==> config.mk <==
export PLATFORM = asap7
export DESIGN_NAME = alu_seq
export DESIGN_NICKNAME = d
export VERILOG_FILES = /design/src/rtl/alu_seq.sv
export SDC_FILE = /design/constraint.sdc
export NUM_CORES = 1
export LEC_CHECK = 0
export ABC_CLOCK_PERIOD_IN_PS = 1010
export BUFFER_PORTS_ARGS = -buffer_cell BUFx2_ASAP7_75t_R
export CORE_MARGIN = 1.5
export CORE_UTILIZATION = 30
export CORNER = BC
export CTS_BUF_LIST = BUFx16f_ASAP7_75t_R
export DETAILED_ROUTE_END_ITERATION = 6
export GPL_TIMING_DRIVEN = 0
export PLACE_DENSITY = 0.48
export SYNTH_ARGS = -nofsm -noshare
export SYNTH_HDL_FRONTEND = slang
export SYNTH_SLANG_ARGS = --single-unit
==> constraint.sdc <==
# times in ps, capacitances in fF
create_clock -name clk -period 1010 [get_ports clk]
set_input_delay 101 -clock clk [delete_from_list [all_inputs] [get_ports clk]]
set_output_delay 101 -clock clk [all_outputs]
set_load 5 [all_outputs]
==> src/rtl/alu_seq.sv <==
// alu_seq: handshaked ALU with an iterative shift-add multiplier.
//
// One operation is accepted at a time on the in_valid/in_ready channel.
// ADD, SUB, AND, XOR, COM, ADDI and the reserved opcode produce a result
// one cycle after accept.  MUL runs a shift-add loop for DSIZE cycles and
// returns the full double-width product on {out_hi, out}.  The result and
// flags are held on the out_valid/out_ready channel until consumed.
//
// Ports:
//   clk        rising-edge clock for all state
//   rst_n      synchronous active-low reset
//   in_valid   operation request
//   in_ready   block can accept an operation this cycle
//   a, b       operands (ADDI: signed immediate in b[IMMW-1:0])
//   op         opcode: ADD=0 SUB=1 AND=2 XOR=3 COM=4 MUL=5 ADDI=6, 7 reserved
//   out_valid  result available
//   out_ready  consumer takes the result
//   out        result low half
//   out_hi     MUL high half, 0 for other ops
//   carry      carry (ADD/ADDI) or borrow (SUB)
//   ovf        signed overflow (ADD/ADDI/SUB) or nonzero high half (MUL)
//   zero       out == 0
module alu_seq #(
  parameter int DSIZE = 8,
  parameter int IMMW  = 4
) (
  input  logic             clk,
  input  logic             rst_n,
  input  logic             in_valid,
  output logic             in_ready,
  input  logic [DSIZE-1:0] a,
  input  logic [DSIZE-1:0] b,
  input  logic [2:0]       op,
  output logic             out_valid,
  input  logic             out_ready,
  output logic [DSIZE-1:0] out,
  output logic [DSIZE-1:0] out_hi,
  output logic             carry,
  output logic             ovf,
  output logic             zero
);

  localparam int CW = $clog2(DSIZE + 1);

  localparam logic [2:0] OP_ADD  = 3'd0;
  localparam logic [2:0] OP_SUB  = 3'd1;
  localparam logic [2:0] OP_AND  = 3'd2;
  localparam logic [2:0] OP_XOR  = 3'd3;
  localparam logic [2:0] OP_COM  = 3'd4;
  localparam logic [2:0] OP_MUL  = 3'd5;
  localparam logic [2:0] OP_ADDI = 3'd6;

  typedef enum logic [1:0] {
    S_IDLE,
    S_MUL,
    S_DONE
  } state_t;

  state_t            state;
  logic [CW-1:0]     cnt;
  logic [DSIZE-1:0]  mcand_p0;
  logic [DSIZE-1:0]  acc_hi_p0;
  logic [DSIZE-1:0]  acc_lo_p0;

  logic              accept;

  logic [DSIZE-1:0]  b_eff;
  logic [DSIZE:0]    sum_w;
  logic [DSIZE-1:0]  alu_res;
  logic              alu_c;
  logic              alu_v;

  logic [DSIZE:0]    mul_sum;
  logic [DSIZE-1:0]  step_hi;
  logic [DSIZE-1:0]  step_lo;

  // Sign-extend the ADDI immediate to the full operand width.
  function automatic logic [DSIZE-1:0] sext_imm(input logic [IMMW-1:0] x);
    logic signed [IMMW-1:0] s;
    s = $signed(x);
    return DSIZE'(s);
  endfunction

  // Signed overflow: the exact (DSIZE+1)-bit result differs from the
  // sign extension of its truncated DSIZE-bit value.
  function automatic logic add_ovf(input logic signed [DSIZE-1:0] x,
                                   input logic signed [DSIZE-1:0] y);
    logic signed [DSIZE:0]   w;
    logic signed [DSIZE-1:0] t;
    w = (DSIZE+1)'(x) + (DSIZE+1)'(y);
    t = w[DSIZE-1:0];
    return w != (DSIZE+1)'(t);
  endfunction

  function automatic logic sub_ovf(input logic signed [DSIZE-1:0] x,
                                   input logic signed [DSIZE-1:0] y);
    logic signed [DSIZE:0]   w;
    logic signed [DSIZE-1:0] t;
    w = (DSIZE+1)'(x) - (DSIZE+1)'(y);
    t = w[DSIZE-1:0];
    return w != (DSIZE+1)'(t);
  endfunction

  assign in_ready = rst_n & ((state == S_IDLE) | ((state == S_DONE) & out_ready));
  assign accept   = in_valid & in_ready;

  // Single-cycle datapath, evaluated on the live inputs and registered on accept.
  always_comb begin
    b_eff   = (op == OP_ADDI) ? sext_imm(b[IMMW-1:0]) : b;
    sum_w   = '0;
    alu_res = '0;
    alu_c   = 1'b0;
    alu_v   = 1'b0;
    case (op)
      OP_ADD, OP_ADDI: begin
        sum_w   = {1'b0, a} + {1'b0, b_eff};
        alu_res = sum_w[DSIZE-1:0];
        alu_c   = sum_w[DSIZE];
        alu_v   = add_ovf($signed(a), $signed(b_eff));
      end
      OP_SUB: begin
        // The extra top bit of the widened difference is the borrow.
        sum_w   = {1'b0, a} - {1'b0, b};
        alu_res = sum_w[DSIZE-1:0];
        alu_c   = sum_w[DSIZE];
        alu_v   = sub_ovf($signed(a), $signed(b));
      end
      OP_AND:  alu_res = a & b;
      OP_XOR:  alu_res = a ^ b;
      OP_COM:  alu_res[0] = (a <= b);
      default: alu_res = '0;
    endcase
  end

  // One shift-add step: conditionally add the multiplicand into the upper
  // half, then shift the whole {carry, hi, lo} accumulator right by one.
  // The multiplier occupies acc_lo and is consumed from its LSB.
  always_comb begin
    mul_sum = {1'b0, acc_hi_p0} + (acc_lo_p0[0] ? {1'b0, mcand_p0} : '0);
    step_hi = mul_sum[DSIZE:1];
    step_lo = {mul_sum[0], acc_lo_p0[DSIZE-1:1]};
  end

  always_ff @(posedge clk) begin
    if (!rst_n) begin
      state     <= S_IDLE;
      cnt       <= '0;
      out_valid <= 1'b0;
      out       <= '0;
      out_hi    <= '0;
      carry     <= 1'b0;
      ovf       <= 1'b0;
      zero      <= 1'b0;
      mcand_p0  <= '0;
      acc_hi_p0 <= '0;
      acc_lo_p0 <= '0;
    end else begin
      case (state)
        S_IDLE, S_DONE: begin
          if (accept) begin
            if (op == OP_MUL) begin
              state     <= S_MUL;
              cnt       <= CW'(DSIZE);
              mcand_p0  <= a;
              acc_hi_p0 <= '0;
              acc_lo_p0 <= b;
              out_valid <= 1'b0;
            end else begin
              state     <= S_DONE;
              out_valid <= 1'b1;
              out       <= alu_res;
              out_hi    <= '0;
              carry     <= alu_c;
              ovf       <= alu_v;
              zero      <= (alu_res == '0);
            end
          end else if ((state == S_DONE) && out_ready) begin
            state     <= S_IDLE;
            out_valid <= 1'b0;
          end
        end
        // ---- multiply iteration stage ----
        S_MUL: begin
          acc_hi_p0 <= step_hi;
          acc_lo_p0 <= step_lo;
          cnt       <= cnt - CW'(1);
          if (cnt == CW'(1)) begin
            state     <= S_DONE;
            out_valid <= 1'b1;
            out       <= step_lo;
            out_hi    <= step_hi;
            carry     <= 1'b0;
            ovf       <= (step_hi != '0);
            zero      <= (step_lo == '0);
          end
        end
        default: begin
          state     <= S_IDLE;
          out_valid <= 1'b0;
        end
      endcase
    end
  end

endmodule

==> asap7_excerpts/config.mk <==
# From asap7/config.mk (excerpt)
# The design's config.mk overrides what is set with ?=.
export DONT_USE_CELLS          = *x1p*_ASAP7* *xp*_ASAP7*
export DONT_USE_CELLS          += SDF* ICG*
export IO_PLACER_H             ?= M4
export IO_PLACER_V             ?= M5
export PLACE_DENSITY ?= 0.60
export MIN_ROUTING_LAYER       ?= M2
export MIN_CLK_ROUTING_LAYER   ?= M4
export MAX_ROUTING_LAYER       ?= M7
==> asap7_excerpts/tech.lef <==
# From asap7/lef/asap7_tech_1x_201209.lef (excerpt)
LAYER M1
  TYPE ROUTING ;
  DIRECTION VERTICAL ;
  PITCH 0.036 ;
  WIDTH 0.018 ;
END M1
LAYER M2
  TYPE ROUTING ;
  DIRECTION HORIZONTAL ;
  WIDTH 0.018 ;
  PITCH 0.045 0.036 ;
END M2
LAYER M3
  TYPE ROUTING ;
  DIRECTION VERTICAL ;
  PITCH 0.036 ;
  WIDTH 0.018 ;
END M3
LAYER M4
  TYPE ROUTING ;
  DIRECTION HORIZONTAL ;
  PITCH 0.048 ;
  WIDTH 0.024 ;
END M4
LAYER M5
  TYPE ROUTING ;
  DIRECTION VERTICAL ;
  PITCH 0.048 ;
  WIDTH 0.024 ;
END M5
LAYER M6
  TYPE ROUTING ;
  DIRECTION HORIZONTAL ;
  PITCH 0.064 ;
  WIDTH 0.032 ;
END M6
LAYER M7
  TYPE ROUTING ;
  DIRECTION VERTICAL ;
  PITCH 0.064 ;
  WIDTH 0.032 ;
  TYPE ROUTING ;
  DIRECTION VERTICAL ;
END M7
# From asap7/lef/asap7sc7p5t_28_R_1x_220121a.lef (excerpt)
SITE asap7sc7p5t
  CLASS CORE ;
  SIZE 0.054 BY 0.270 ;
END asap7sc7p5t
==> asap7_excerpts/setRC.tcl <==
# From asap7/setRC.tcl (excerpt)
# Resistance in kohm and capacitance in fF, per um of wire. Final timing uses extracted values instead.
set_layer_rc -layer M2 -resistance 4.62311E-02 -capacitance 1.84542E-01
set_layer_rc -layer M3 -resistance 3.63251E-02 -capacitance 1.53955E-01
set_layer_rc -layer M4 -resistance 2.03083E-02 -capacitance 1.89434E-01
set_layer_rc -layer M5 -resistance 1.93005E-02 -capacitance 1.71593E-01
set_layer_rc -layer M6 -resistance 1.18619E-02 -capacitance 1.76146E-01
set_layer_rc -layer M7 -resistance 1.25311E-02 -capacitance 1.47030E-01
set_wire_rc -signal -resistance 3.23151E-02 -capacitance 1.73323E-01
set_wire_rc -clock -resistance 5.13971E-02 -capacitance 1.44549E-01
==> asap7_excerpts/cells.lib <==
/* Parts of the Liberty data used for synthesis and timing (excerpt, values as in the source). It
   holds, for a selection of cell families, the type with the most total area after synthesis. It
   also covers part of the worst setup path after layout. Some of that path's arcs have their delay
   table, in full. Where several tables fit an arc's edges, the slowest sets its delay; tables that
   set no delay on this path are left out. Units and nominal conditions, the same in each file, are
   given once. Other cells, attributes and tables are omitted. */
/* asap7/lib/NLDM/asap7sc7p5t_AO_RVT_FF_nldm_211120.lib.gz */
library (asap7sc7p5t_AO_RVT_FF_nldm_211120) {
  delay_model : table_lookup;
  capacitive_load_unit (1,ff);
  leakage_power_unit : "1pW";
  time_unit : "1ps";
  voltage_unit : "1V";
  input_threshold_pct_fall : 50;
  input_threshold_pct_rise : 50;
  nom_temperature : 0;
  nom_voltage : 0.77;
  output_threshold_pct_fall : 50;
  output_threshold_pct_rise : 50;
  slew_lower_threshold_pct_fall : 10;
  slew_lower_threshold_pct_rise : 10;
  slew_upper_threshold_pct_fall : 90;
  slew_upper_threshold_pct_rise : 90;
  operating_conditions (PVT_0P77V_0C) {
    process : 1;
    temperature : 0;
    voltage : 0.77;
  }
  lu_table_template (delay_template_7x7_x1) {
    variable_1 : input_net_transition;
    variable_2 : total_output_net_capacitance;
  }
  cell (AO221x1_ASAP7_75t_R) {
    area : 0.1458;
    pin (Y) {
      direction : output;
      function : "(A1 * A2) + (B1 * B2) + (C)";
      timing () {
        related_pin : "B1";
        timing_sense : positive_unate;
        timing_type : combinational;
        when : "(A1 * !A2 * B2 * !C)";
        cell_rise (delay_template_7x7_x1) {
          index_1 ("5, 10, 20, 40, 80, 160, 320");
          index_2 ("0.72, 1.44, 2.88, 5.76, 11.52, 23.04, 46.08");
          values ( \
            "16.9394, 19.5447, 24.0049, 31.9737, 47.2413, 77.4579, 137.771", \
            "18.2913, 20.8882, 25.3343, 33.3167, 48.5885, 78.8107, 139.13", \
            "21.0983, 23.6875, 28.1323, 36.1227, 51.4039, 81.6317, 141.958", \
            "25.1362, 27.7753, 32.3348, 40.4466, 55.7583, 85.9857, 146.376", \
            "30.5283, 33.296, 37.9078, 46.0551, 61.5036, 91.8701, 152.227", \
            "37.722, 40.7389, 45.5452, 53.7971, 69.2089, 99.6078, 160.198", \
            "46.935, 50.4479, 55.7358, 64.2984, 79.8425, 110.167, 170.642" \
          );
        }
      }
    }
    pin (A1) {
      direction : input;
      capacitance : 0.524398;
    }
    pin (A2) {
      direction : input;
      capacitance : 0.490212;
    }
    pin (B1) {
      direction : input;
      capacitance : 0.570435;
    }
    pin (B2) {
      direction : input;
      capacitance : 0.537586;
    }
    pin (C) {
      direction : input;
      capacitance : 0.534412;
    }
  }
}
/* asap7/lib/NLDM/asap7sc7p5t_OA_RVT_FF_nldm_211120.lib.gz */
library (asap7sc7p5t_OA_RVT_FF_nldm_211120) {
  lu_table_template (delay_template_7x7_x1) {
    variable_1 : input_net_transition;
    variable_2 : total_output_net_capacitance;
  }
  cell (OA21x2_ASAP7_75t_R) {
    area : 0.10206;
    leakage_power () {
      value : 118.393;
    }
    pin (Y) {
      direction : output;
      function : "(A1 * B) + (A2 * B)";
    }
    pin (A1) {
      direction : input;
      capacitance : 0.618357;
    }
    pin (A2) {
      direction : input;
      capacitance : 0.64849;
    }
    pin (B) {
      direction : input;
      capacitance : 0.636321;
    }
  }
  cell (OAI22x1_ASAP7_75t_R) {
    area : 0.1458;
    pin (Y) {
      direction : output;
      function : "(!A1 * !A2) + (!B1 * !B2)";
      timing () {
        related_pin : "A2";
        timing_sense : negative_unate;
        timing_type : combinational;
        when : "(!A1 * B1 * !B2)";
        cell_rise (delay_template_7x7_x1) {
          index_1 ("5, 10, 20, 40, 80, 160, 320");
          index_2 ("0.72, 1.44, 2.88, 5.76, 11.52, 23.04, 46.08");
          values ( \
            "7.37421, 9.38994, 13.2376, 20.7513, 35.47, 64.6304, 122.882", \
            "8.87031, 10.8412, 14.685, 22.2502, 36.9706, 66.1247, 124.354", \
            "11.1002, 13.6362, 17.8157, 25.283, 40.0352, 69.1907, 127.429", \
            "14.253, 17.5424, 22.951, 31.5837, 46.4873, 75.6127, 133.583", \
            "18.7911, 22.9793, 29.9468, 41.3655, 59.1375, 88.2907, 146.204", \
            "25.7618, 30.9559, 39.7379, 54.5171, 77.4222, 113.722, 172.232", \
            "36.1293, 42.7219, 54.0569, 72.8245, 103.007, 149.811, 223.638" \
          );
        }
      }
    }
    pin (A1) {
      direction : input;
      capacitance : 1.19764;
    }
    pin (A2) {
      direction : input;
      capacitance : 1.33519;
    }
    pin (B1) {
      direction : input;
      capacitance : 1.10439;
    }
    pin (B2) {
      direction : input;
      capacitance : 1.24926;
    }
  }
}
/* asap7/lib/NLDM/asap7sc7p5t_SIMPLE_RVT_FF_nldm_211120.lib.gz */
library (asap7sc7p5t_SIMPLE_RVT_FF_nldm_250407) {
  lu_table_template (delay_template_7x7) {
    variable_1 : input_net_transition;
    variable_2 : total_output_net_capacitance;
  }
  cell (AND2x2_ASAP7_75t_R) {
    area : 0.08748;
    cell_leakage_power : 91.3895;
    leakage_power () {
      value : 91.3895;
    }
    pin (Y) {
      direction : output;
      function : "(A * B)";
    }
    pin (A) {
      direction : input;
      capacitance : 0.565527;
    }
    pin (B) {
      direction : input;
      capacitance : 0.577011;
    }
  }
  cell (NOR2x1_ASAP7_75t_R) {
    area : 0.08748;
    cell_leakage_power : 45.8729;
    leakage_power () {
      value : 45.8729;
    }
    pin (Y) {
      direction : output;
      function : "(!A * !B)";
    }
    pin (A) {
      direction : input;
      capacitance : 1.08944;
    }
    pin (B) {
      direction : input;
      capacitance : 1.10419;
    }
  }
  cell (OR4x1_ASAP7_75t_R) {
    area : 0.10206;
    pin (Y) {
      direction : output;
      function : "(A) + (B) + (C) + (D)";
      timing () {
        related_pin : "D";
        timing_sense : positive_unate;
        timing_type : combinational;
        cell_rise (delay_template_7x7) {
          index_1 ("5, 10, 20, 40, 80, 160, 320");
          index_2 ("0.72, 1.44, 2.88, 5.76, 11.52, 23.04, 46.08");
          values ( \
            "11.205, 13.3716, 17.3711, 25.0677, 40.2471, 70.4625, 130.813", \
            "12.7624, 14.9229, 18.9127, 26.6215, 41.805, 72.0276, 132.378", \
            "15.2743, 17.4383, 21.4374, 29.1471, 44.3369, 74.5589, 134.913", \
            "18.5826, 20.7559, 24.7606, 32.5148, 47.7255, 77.966, 138.32", \
            "22.7014, 24.9318, 28.9348, 36.6287, 51.8867, 82.1973, 142.557", \
            "27.4306, 29.745, 33.8387, 41.4989, 56.7072, 87.0319, 147.457", \
            "31.9577, 34.7059, 39.0258, 46.7442, 61.9742, 92.276, 152.754" \
          );
        }
      }
    }
    pin (A) {
      direction : input;
      capacitance : 0.65693;
    }
    pin (B) {
      direction : input;
      capacitance : 0.613645;
    }
    pin (C) {
      direction : input;
      capacitance : 0.612334;
    }
    pin (D) {
      direction : input;
      capacitance : 0.630443;
    }
  }
  cell (XNOR2x2_ASAP7_75t_R) {
    area : 0.16038;
    cell_leakage_power : 154.365;
    leakage_power () {
      value : 154.365;
    }
    pin (Y) {
      direction : output;
      function : "(A * B) + (!A * !B)";
    }
    pin (A) {
      direction : input;
      capacitance : 1.08224;
    }
    pin (B) {
      direction : input;
      capacitance : 1.01434;
    }
  }
}
/* asap7/lib/NLDM/asap7sc7p5t_SEQ_RVT_FF_nldm_220123.lib */
library (asap7sc7p5t_SEQ_RVT_FF_nldm_220123) {
  cell (DFFHQNx1_ASAP7_75t_R) {
    area : 0.2916;
    leakage_power () {
      value : 150.698;
    }
    pin (QN) {
      direction : output;
      function : "IQN";
    }
    pin (CLK) {
      direction : input;
      capacitance : 0.52201;
    }
    pin (D) {
      direction : input;
      capacitance : 0.62135;
    }
    ff (IQN,IQNN) {
      clocked_on : "CLK";
      next_state : "!D";
    }
  }
}
Word-level counts from Yosys, hierarchy flattened
Index checks and enable logic that the tools add are counted.

ROM bits: 0. Output and inout bits: 21. Memories kept: 0. Memory bits (writable): 0. Word-level logic and storage cells: 98. Latch bits: 0. Flip-flop bits (word level): 50.

Eq/ne operators: 16. Bitwise operators: 6. Multiply operators: 0. Reductions and logical operators: 13. Shift operators: 0. Add/sub/neg operators: 6. Muxes and demuxes: 45. Div/mod/pow operators: 0. Order comparisons: 1.

Operators by type and width (number): $mux 8 (12); $pmux 8 s2 (4); $pmux 7 s4 (1); $add 8x8->9 (3); $sub 8x8->9 (2); $logic_not 8->1 (2); $mux 1 (13); $pmux 1 s2 (6); $eq 3x3->1 const B (3); $and 8x8->8 (1); $le 8x8->1 (1); $mux 2 (4); $mux 4 (2); $ne 2x2->1 const B (4); $pmux 4 s2 (1); $reduce_bool 8->1 (1); $xor 8x8->8 (1); $eq 3x2->1 const B (2); $reduce_and 3->1 (2); $pmux 1 s5 (1); $eq 4x1->1 const B (1); $pmux 2 s2 (1); $reduce_and 4->1 (1); $reduce_or 2->1 (2); other kinds (13) (16).

Longest topological paths before layout
Depth after elaboration: 8. Mapped depth: 17. Depth with buffers taken out: 16.

Least setup slack after synthesis
Ideal clock, no wire load.

Path kind: register to register. Start: register acc_lo_p0[0]. End: register ovf. Library setup time: 11.2 ps. Data arrival time: 384.2 ps. Data required time: 998.8 ps. Clock period less this slack: 395.4 ps. Slack: 614.6 ps. Stages on the path, launching flop included: 18. Cells stage by stage: DFFHQNx1 -> BUFx2 -> NOR2x1 -> FAx1 -> OA21x2 -> OA222x2 -> BUFx2 -> AO221x1 -> OA21x2 -> OA21x2 -> INVx1 -> FAx1 -> XNOR2x2 -> XNOR2x2 -> OR4x1 -> AOI211x1 -> AND3x1 -> OAI22x1.

Word-level cells in the longest chain between the ends: 5.

RTL lines: start, declared (line 63) `logic [DSIZE-1:0] acc_lo_p0;`; start signal, assigned (line 185) `acc_lo_p0 <= step_lo;`; $mux 8 (line 139) `mul_sum = {1'b0, acc_hi_p0} + (acc_lo_p0[0] ? {1'b0, mcand_p0} : '0);`; $add 8x8->9 (line 139); $reduce_bool 8->1 (line 193) `ovf <= (step_hi != '0);`; $mux 1 (line 187) `if (cnt == CW'(1)) begin`; $pmux 1 s2 (line 158) `case (state)`; end signal, assigned (line 174) `ovf <= alu_v;`; end signal, assigned (line 193); end, declared (line 39) `output logic ovf,`.

Every way passes these cells. The select of a mux whose other input is x is not followed. A chain may end at the register's enable or synchronous reset.

Worst setup path after layout
Same ends and word-level chain as after synthesis.

The excerpt's cells in the synthesized netlist
Cells by type: DFFHQNx1 (number 49, area 14.288 µm²); OA21x2 (number 31, area 3.164 µm²); XNOR2x2 (number 18, area 2.887 µm²); NOR2x1 (number 32, area 2.799 µm²); AND2x2 (number 30, area 2.624 µm²); OAI22x1 (number 11, area 1.604 µm²); AO221x1 (number 4, area 0.583 µm²); OR4x1 (number 2, area 0.204 µm²); other types (40) (number 288, area 28.723 µm²); all cells (number 465, area 56.877 µm²).

Worst setup path after layout, arc by arc
Extracted parasitics: loads include the wires, and delays are computed at the effective capacitance, not at the whole load.

Path kind: register to register. Clock arrival at the launching flip-flop: 32.2 ps.

Arcs: DFFHQNx1 (pins CLK to QN, transitions rise to rise, wire delay to the input 0.0 ps, slew at the input 9.4 ps, load capacitance 5.28 fF, cell delay 51.0 ps); BUFx2 (pins A to Y, transitions rise to rise, wire delay to the input 1.0 ps, slew at the input 41.1 ps, load capacitance 10.08 fF, cell delay 32.6 ps); NOR2x1 (pins B to Y, transitions rise to fall, wire delay to the input 1.5 ps, slew at the input 35.4 ps, load capacitance 2.49 fF, cell delay 17.4 ps); FAx1 (pins B to CON, transitions fall to rise, wire delay to the input 0.3 ps, slew at the input 21.2 ps, load capacitance 3.97 fF, cell delay 36.6 ps); OA21x2 (pins A2 to Y, transitions rise to rise, wire delay to the input 0.4 ps, slew at the input 60.4 ps, load capacitance 0.85 fF, cell delay 24.5 ps); OA222x2 (pins B1 to Y, transitions rise to rise, wire delay to the input 0.1 ps, slew at the input 8.2 ps, load capacitance 0.84 fF, cell delay 24.3 ps); BUFx2 (pins A to Y, transitions rise to rise, wire delay to the input 0.1 ps, slew at the input 9.4 ps, load capacitance 4.06 fF, cell delay 18.0 ps); AO221x1 (pins B1 to Y, transitions rise to rise, wire delay to the input 0.3 ps, slew at the input 15.5 ps, load capacitance 0.98 fF, cell delay 20.7 ps); OA21x2 (pins B to Y, transitions rise to rise, wire delay to the input 0.1 ps, slew at the input 11.4 ps, load capacitance 0.71 fF, cell delay 16.1 ps); OA21x2 (pins A2 to Y, transitions rise to rise, wire delay to the input 0.1 ps, slew at the input 7.1 ps, load capacitance 3.35 fF, cell delay 18.9 ps); INVx1 (pins A to Y, transitions rise to fall, wire delay to the input 0.2 ps, slew at the input 15.0 ps, load capacitance 1.77 fF, cell delay 9.9 ps); FAx1 (pins CI to SN, transitions fall to fall, wire delay to the input 0.1 ps, slew at the input 12.6 ps, load capacitance 4.20 fF, cell delay 70.0 ps); NAND2x1 (pins B to Y, transitions fall to rise, wire delay to the input 0.9 ps, slew at the input 86.8 ps, load capacitance 0.70 fF, cell delay 18.8 ps); OR4x1 (pins D to Y, transitions rise to rise, wire delay to the input 0.1 ps, slew at the input 22.1 ps, load capacitance 1.19 fF, cell delay 17.0 ps); AOI211x1 (pins A2 to Y, transitions rise to fall, wire delay to the input 0.1 ps, slew at the input 10.5 ps, load capacitance 0.72 fF, cell delay 13.0 ps); AND3x1 (pins C to Y, transitions fall to fall, wire delay to the input 0.1 ps, slew at the input 20.7 ps, load capacitance 1.55 fF, cell delay 18.3 ps); OAI22x1 (pins A2 to Y, transitions fall to rise, wire delay to the input 0.2 ps, slew at the input 10.6 ps, load capacitance 0.67 fF, cell delay 8.9 ps).

Data arrival time: 453.6 ps. Data required time: 1031.1 ps. Slack: 577.5 ps.

==> flow_metrics.tcl <==
set metrics [dict create \
    synth_cell_types 48 \
    fmax_mhz 2310 \
    period_minus_slack_ps 433 \
    start_util 0.307 \
    leakagePower_nw 42.8 \
    hold_viol_final 0 \
    endpoint_kind "flip-flop" \
    clock_sinks 49 \
    netlist.area_leader.share 0.251 \
    path_clk_slew_ps 9 \
    status "complete, no violations" \
    cts_setup_buffers 0 \
    fillers 906 \
    synth_top_cell_by_area "DFFHQNx1" \
    tightest_slew_ps 89.1 \
    via_per_inst 7.20 \
    cts_buffers 5 \
    path_class "flip-flop to flip-flop" \
    maxCapViolations 0 \
    dieWidth_microns 16.8 \
    drive_gt1_frac 0.439 \
    yosys_warnings 1 \
    power_density_mw_per_mm2 3230 \
    h-tree-depth 2 \
    critPathArrivalTime_ps 454 \
    gp_routability_congestion 0.561 \
    reg2reg_depth 16 \
    coreArea_sq_um 185 \
    grt_pass1_wl_mm 2.20 \
    crit_required_ps 1031 \
    synth_fp_nets 496 \
    syn_inst 465 \
    cts-root-buf "BUFx16f" \
    dieArea_sq_um 281 \
    cts_resized 0 \
    relSlewSlack 0.721 \
    fin_util 0.346 \
    rows 50 \
    vias 4379 \
    finalSetupViolations 0 \
    layout_common_cells "BUFx2 (54), INVx1 (53), DFFHQNx1 (49)" \
    drtPass1Iterations 3 \
    insertion_delay_ps 34 \
    wl_mm 1.44 \
    slew_violations 0 \
    drtAntennaViolNets 0 \
    r2r-end "ovf" \
    holdCritPathClass "flip-flop to flip-flop" \
    grt_max_degree 15 \
    dp.cells 601 \
    cts_hold_buf 0 \
    holdCritStartpoint "cnt[3]" \
    dpl_cell_area_sq_um 62.4 \
    first_global_vias 4015 \
    ys_seq_elements 49 \
    syn2layout_area_growth_pct 12.8 \
    drtIter0Drc 111 \
    crit_fanout 10 \
    drc 0 \
    grt-ovfl-total 0 \
    port_buffers 36 \
    diodes 0 \
    rrSetupSlack_ps 577 \
    holdPathStages 1 \
    syn_area_sq_um 56.9 \
    rsz0062_at_grt "no" \
    crit_path_start_kind "flip-flop" \
    cts_tree "done" \
    io_pins 44 \
    fin_tns_setup_ps 0 \
    skew_ps 3.48 \
    regToRegStartpoint "acc_lo_p0[0]" \
    grt_util_all_layers 0.0611 \
    instances_no_fill 608 \
    period_share 0.428 \
    worst_hold_path.endpoint "cnt[3]" \
    ir_drop_uv 959 \
    die_height_microns 16.8 \
    final_common_cell "BUFx2" \
    yosys-top-cells-area "DFFHQNx1 (25%), OA21x2 (5.6%), XNOR2x2 (5.1%)" \
    place_hpwl_mm 1.17 \
    seq_area_frac_synth 0.251 \
    final_area_sq_um 64.2 \
    cts_buffer_depth 2 \
    fin_hold_ws_ps 47.8 \
    avgSynthCellArea_sq_um 0.122 \
    nets 539 \
    wire_per_inst_microns 2.37 \
]
[final cells by class]
type	count	area, sq um	area share
buffer	27	2.42	0.0377
clock buffer	5	1.60	0.0250
clock inverter	2	0.131	0.00205
inverter	57	2.57	0.0400
multi-input combinational	332	37.6	0.586
sequential	49	14.3	0.223
tap	100	2.92	0.0455
timing repair buffer	36	2.62	0.0409
[critical path: stages, from the launching register on]
cell	delay (ps)
DFFHQNx1	51
BUFx2	33
NOR2x1	17
FAx1	37
OA21x2	24
OA222x2	24
BUFx2	18
AO221x1	21
OA21x2	16
OA21x2	19
INVx1	10
FAx1	70
NAND2x1	19
OR4x1	17
AOI211x1	13
AND3x1	18
OAI22x1	9
[layer usage]
metal,vias to the layer above,wire length [microns],track usage
M3,160,701,0.124
M1,1697,-,-
M4,25,77,0.0118
M5,0,25,0.0117
M6,0,0,0
M2,2497,639,0.146
M7,-,0,0
[cells in the mapped netlist (all sizes together)]
| master | instances |
|---|---|
| INV | 57 |
| DFFHQN | 49 |
| NOR2 | 33 |
| OA21 | 31 |
| AND2 | 30 |
| BUF | 27 |
| AO21 | 26 |
| NAND2 | 23 |
| OR3 | 23 |
| OA211 | 19 |
| XNOR2 | 19 |
| AND3 | 16 |
| AO32 | 12 |
| OR2 | 12 |
| OAI22 | 11 |
| XOR2 | 11 |
| MAJ | 9 |
| FA | 8 |
| OA222 | 8 |
| AND4 | 6 |
| AO221 | 5 |
| AOI21 | 5 |
| OAI21 | 5 |
| AOI211 | 4 |
| AOI221 | 3 |
| OR4 | 3 |
| OA33 | 2 |
| AND5 | 1 |
| AO222 | 1 |
| AO22 | 1 |
| AO31 | 1 |
| AOI22 | 1 |
| NOR3 | 1 |
| OA22 | 1 |
| OA31 | 1 |
[power by group]
part           switching (W)  leakage, nW  internal (W)
clock network      0.0000284         1.71     0.0000459
registers         0.00000127         8.07     0.0000759
logic              0.0000285         33.0     0.0000276
total              0.0000581         42.8      0.000149
[logic make-up (layout without fill, tap and decap cells)]
kind of cell / Yosys count / count (layout) / synth area share
buf+inv: 84 / 127 / 0.0877
compound gates: 137 / 137 / 0.293
xor+xnor: 30 / 30 / 0.0851
simple gates: 148 / 148 / 0.234
fa+ha+maj: 17 / 17 / 0.0495
flops: 49 / 49 / 0.251
[worst max path at each step]
| stage | from | to | slack [ps] | cells past startpoint |
|---|---|---|---|---|
| floorplan | acc_lo_p0[0] | ovf | 615 | 17 |
| global placement | b[0] | zero | 574 | 14 |
| detailed placement | b[0] | zero | 575 | 14 |
| CTS | acc_lo_p0[0] | ovf | 574 | 16 |
| global route | acc_lo_p0[0] | ovf | 560 | 16 |
| finish | acc_lo_p0[0] | ovf | 577 | 16 |
[sequential cells by signal, indices dropped and copies added, names as in the netlist]
signal     cells
acc_hi_p0      8
acc_lo_p0      8
carry          1
cnt            4
mcand_p0       8
out            8
out_hi         8
ovf            1
state          2
zero           1
[stage by stage]
step | setup slack [ps] | power, W
final | 577 | 0.000208
after global routing | 560 | 0.000213
after CTS | 574 | 0.000209
after detailed placement | 575 | 0.000135
after global placement | 574 | 0.000135
after floorplan | 615 | 0.000126
Note: power is estimated with default switching activity, not from simulation.
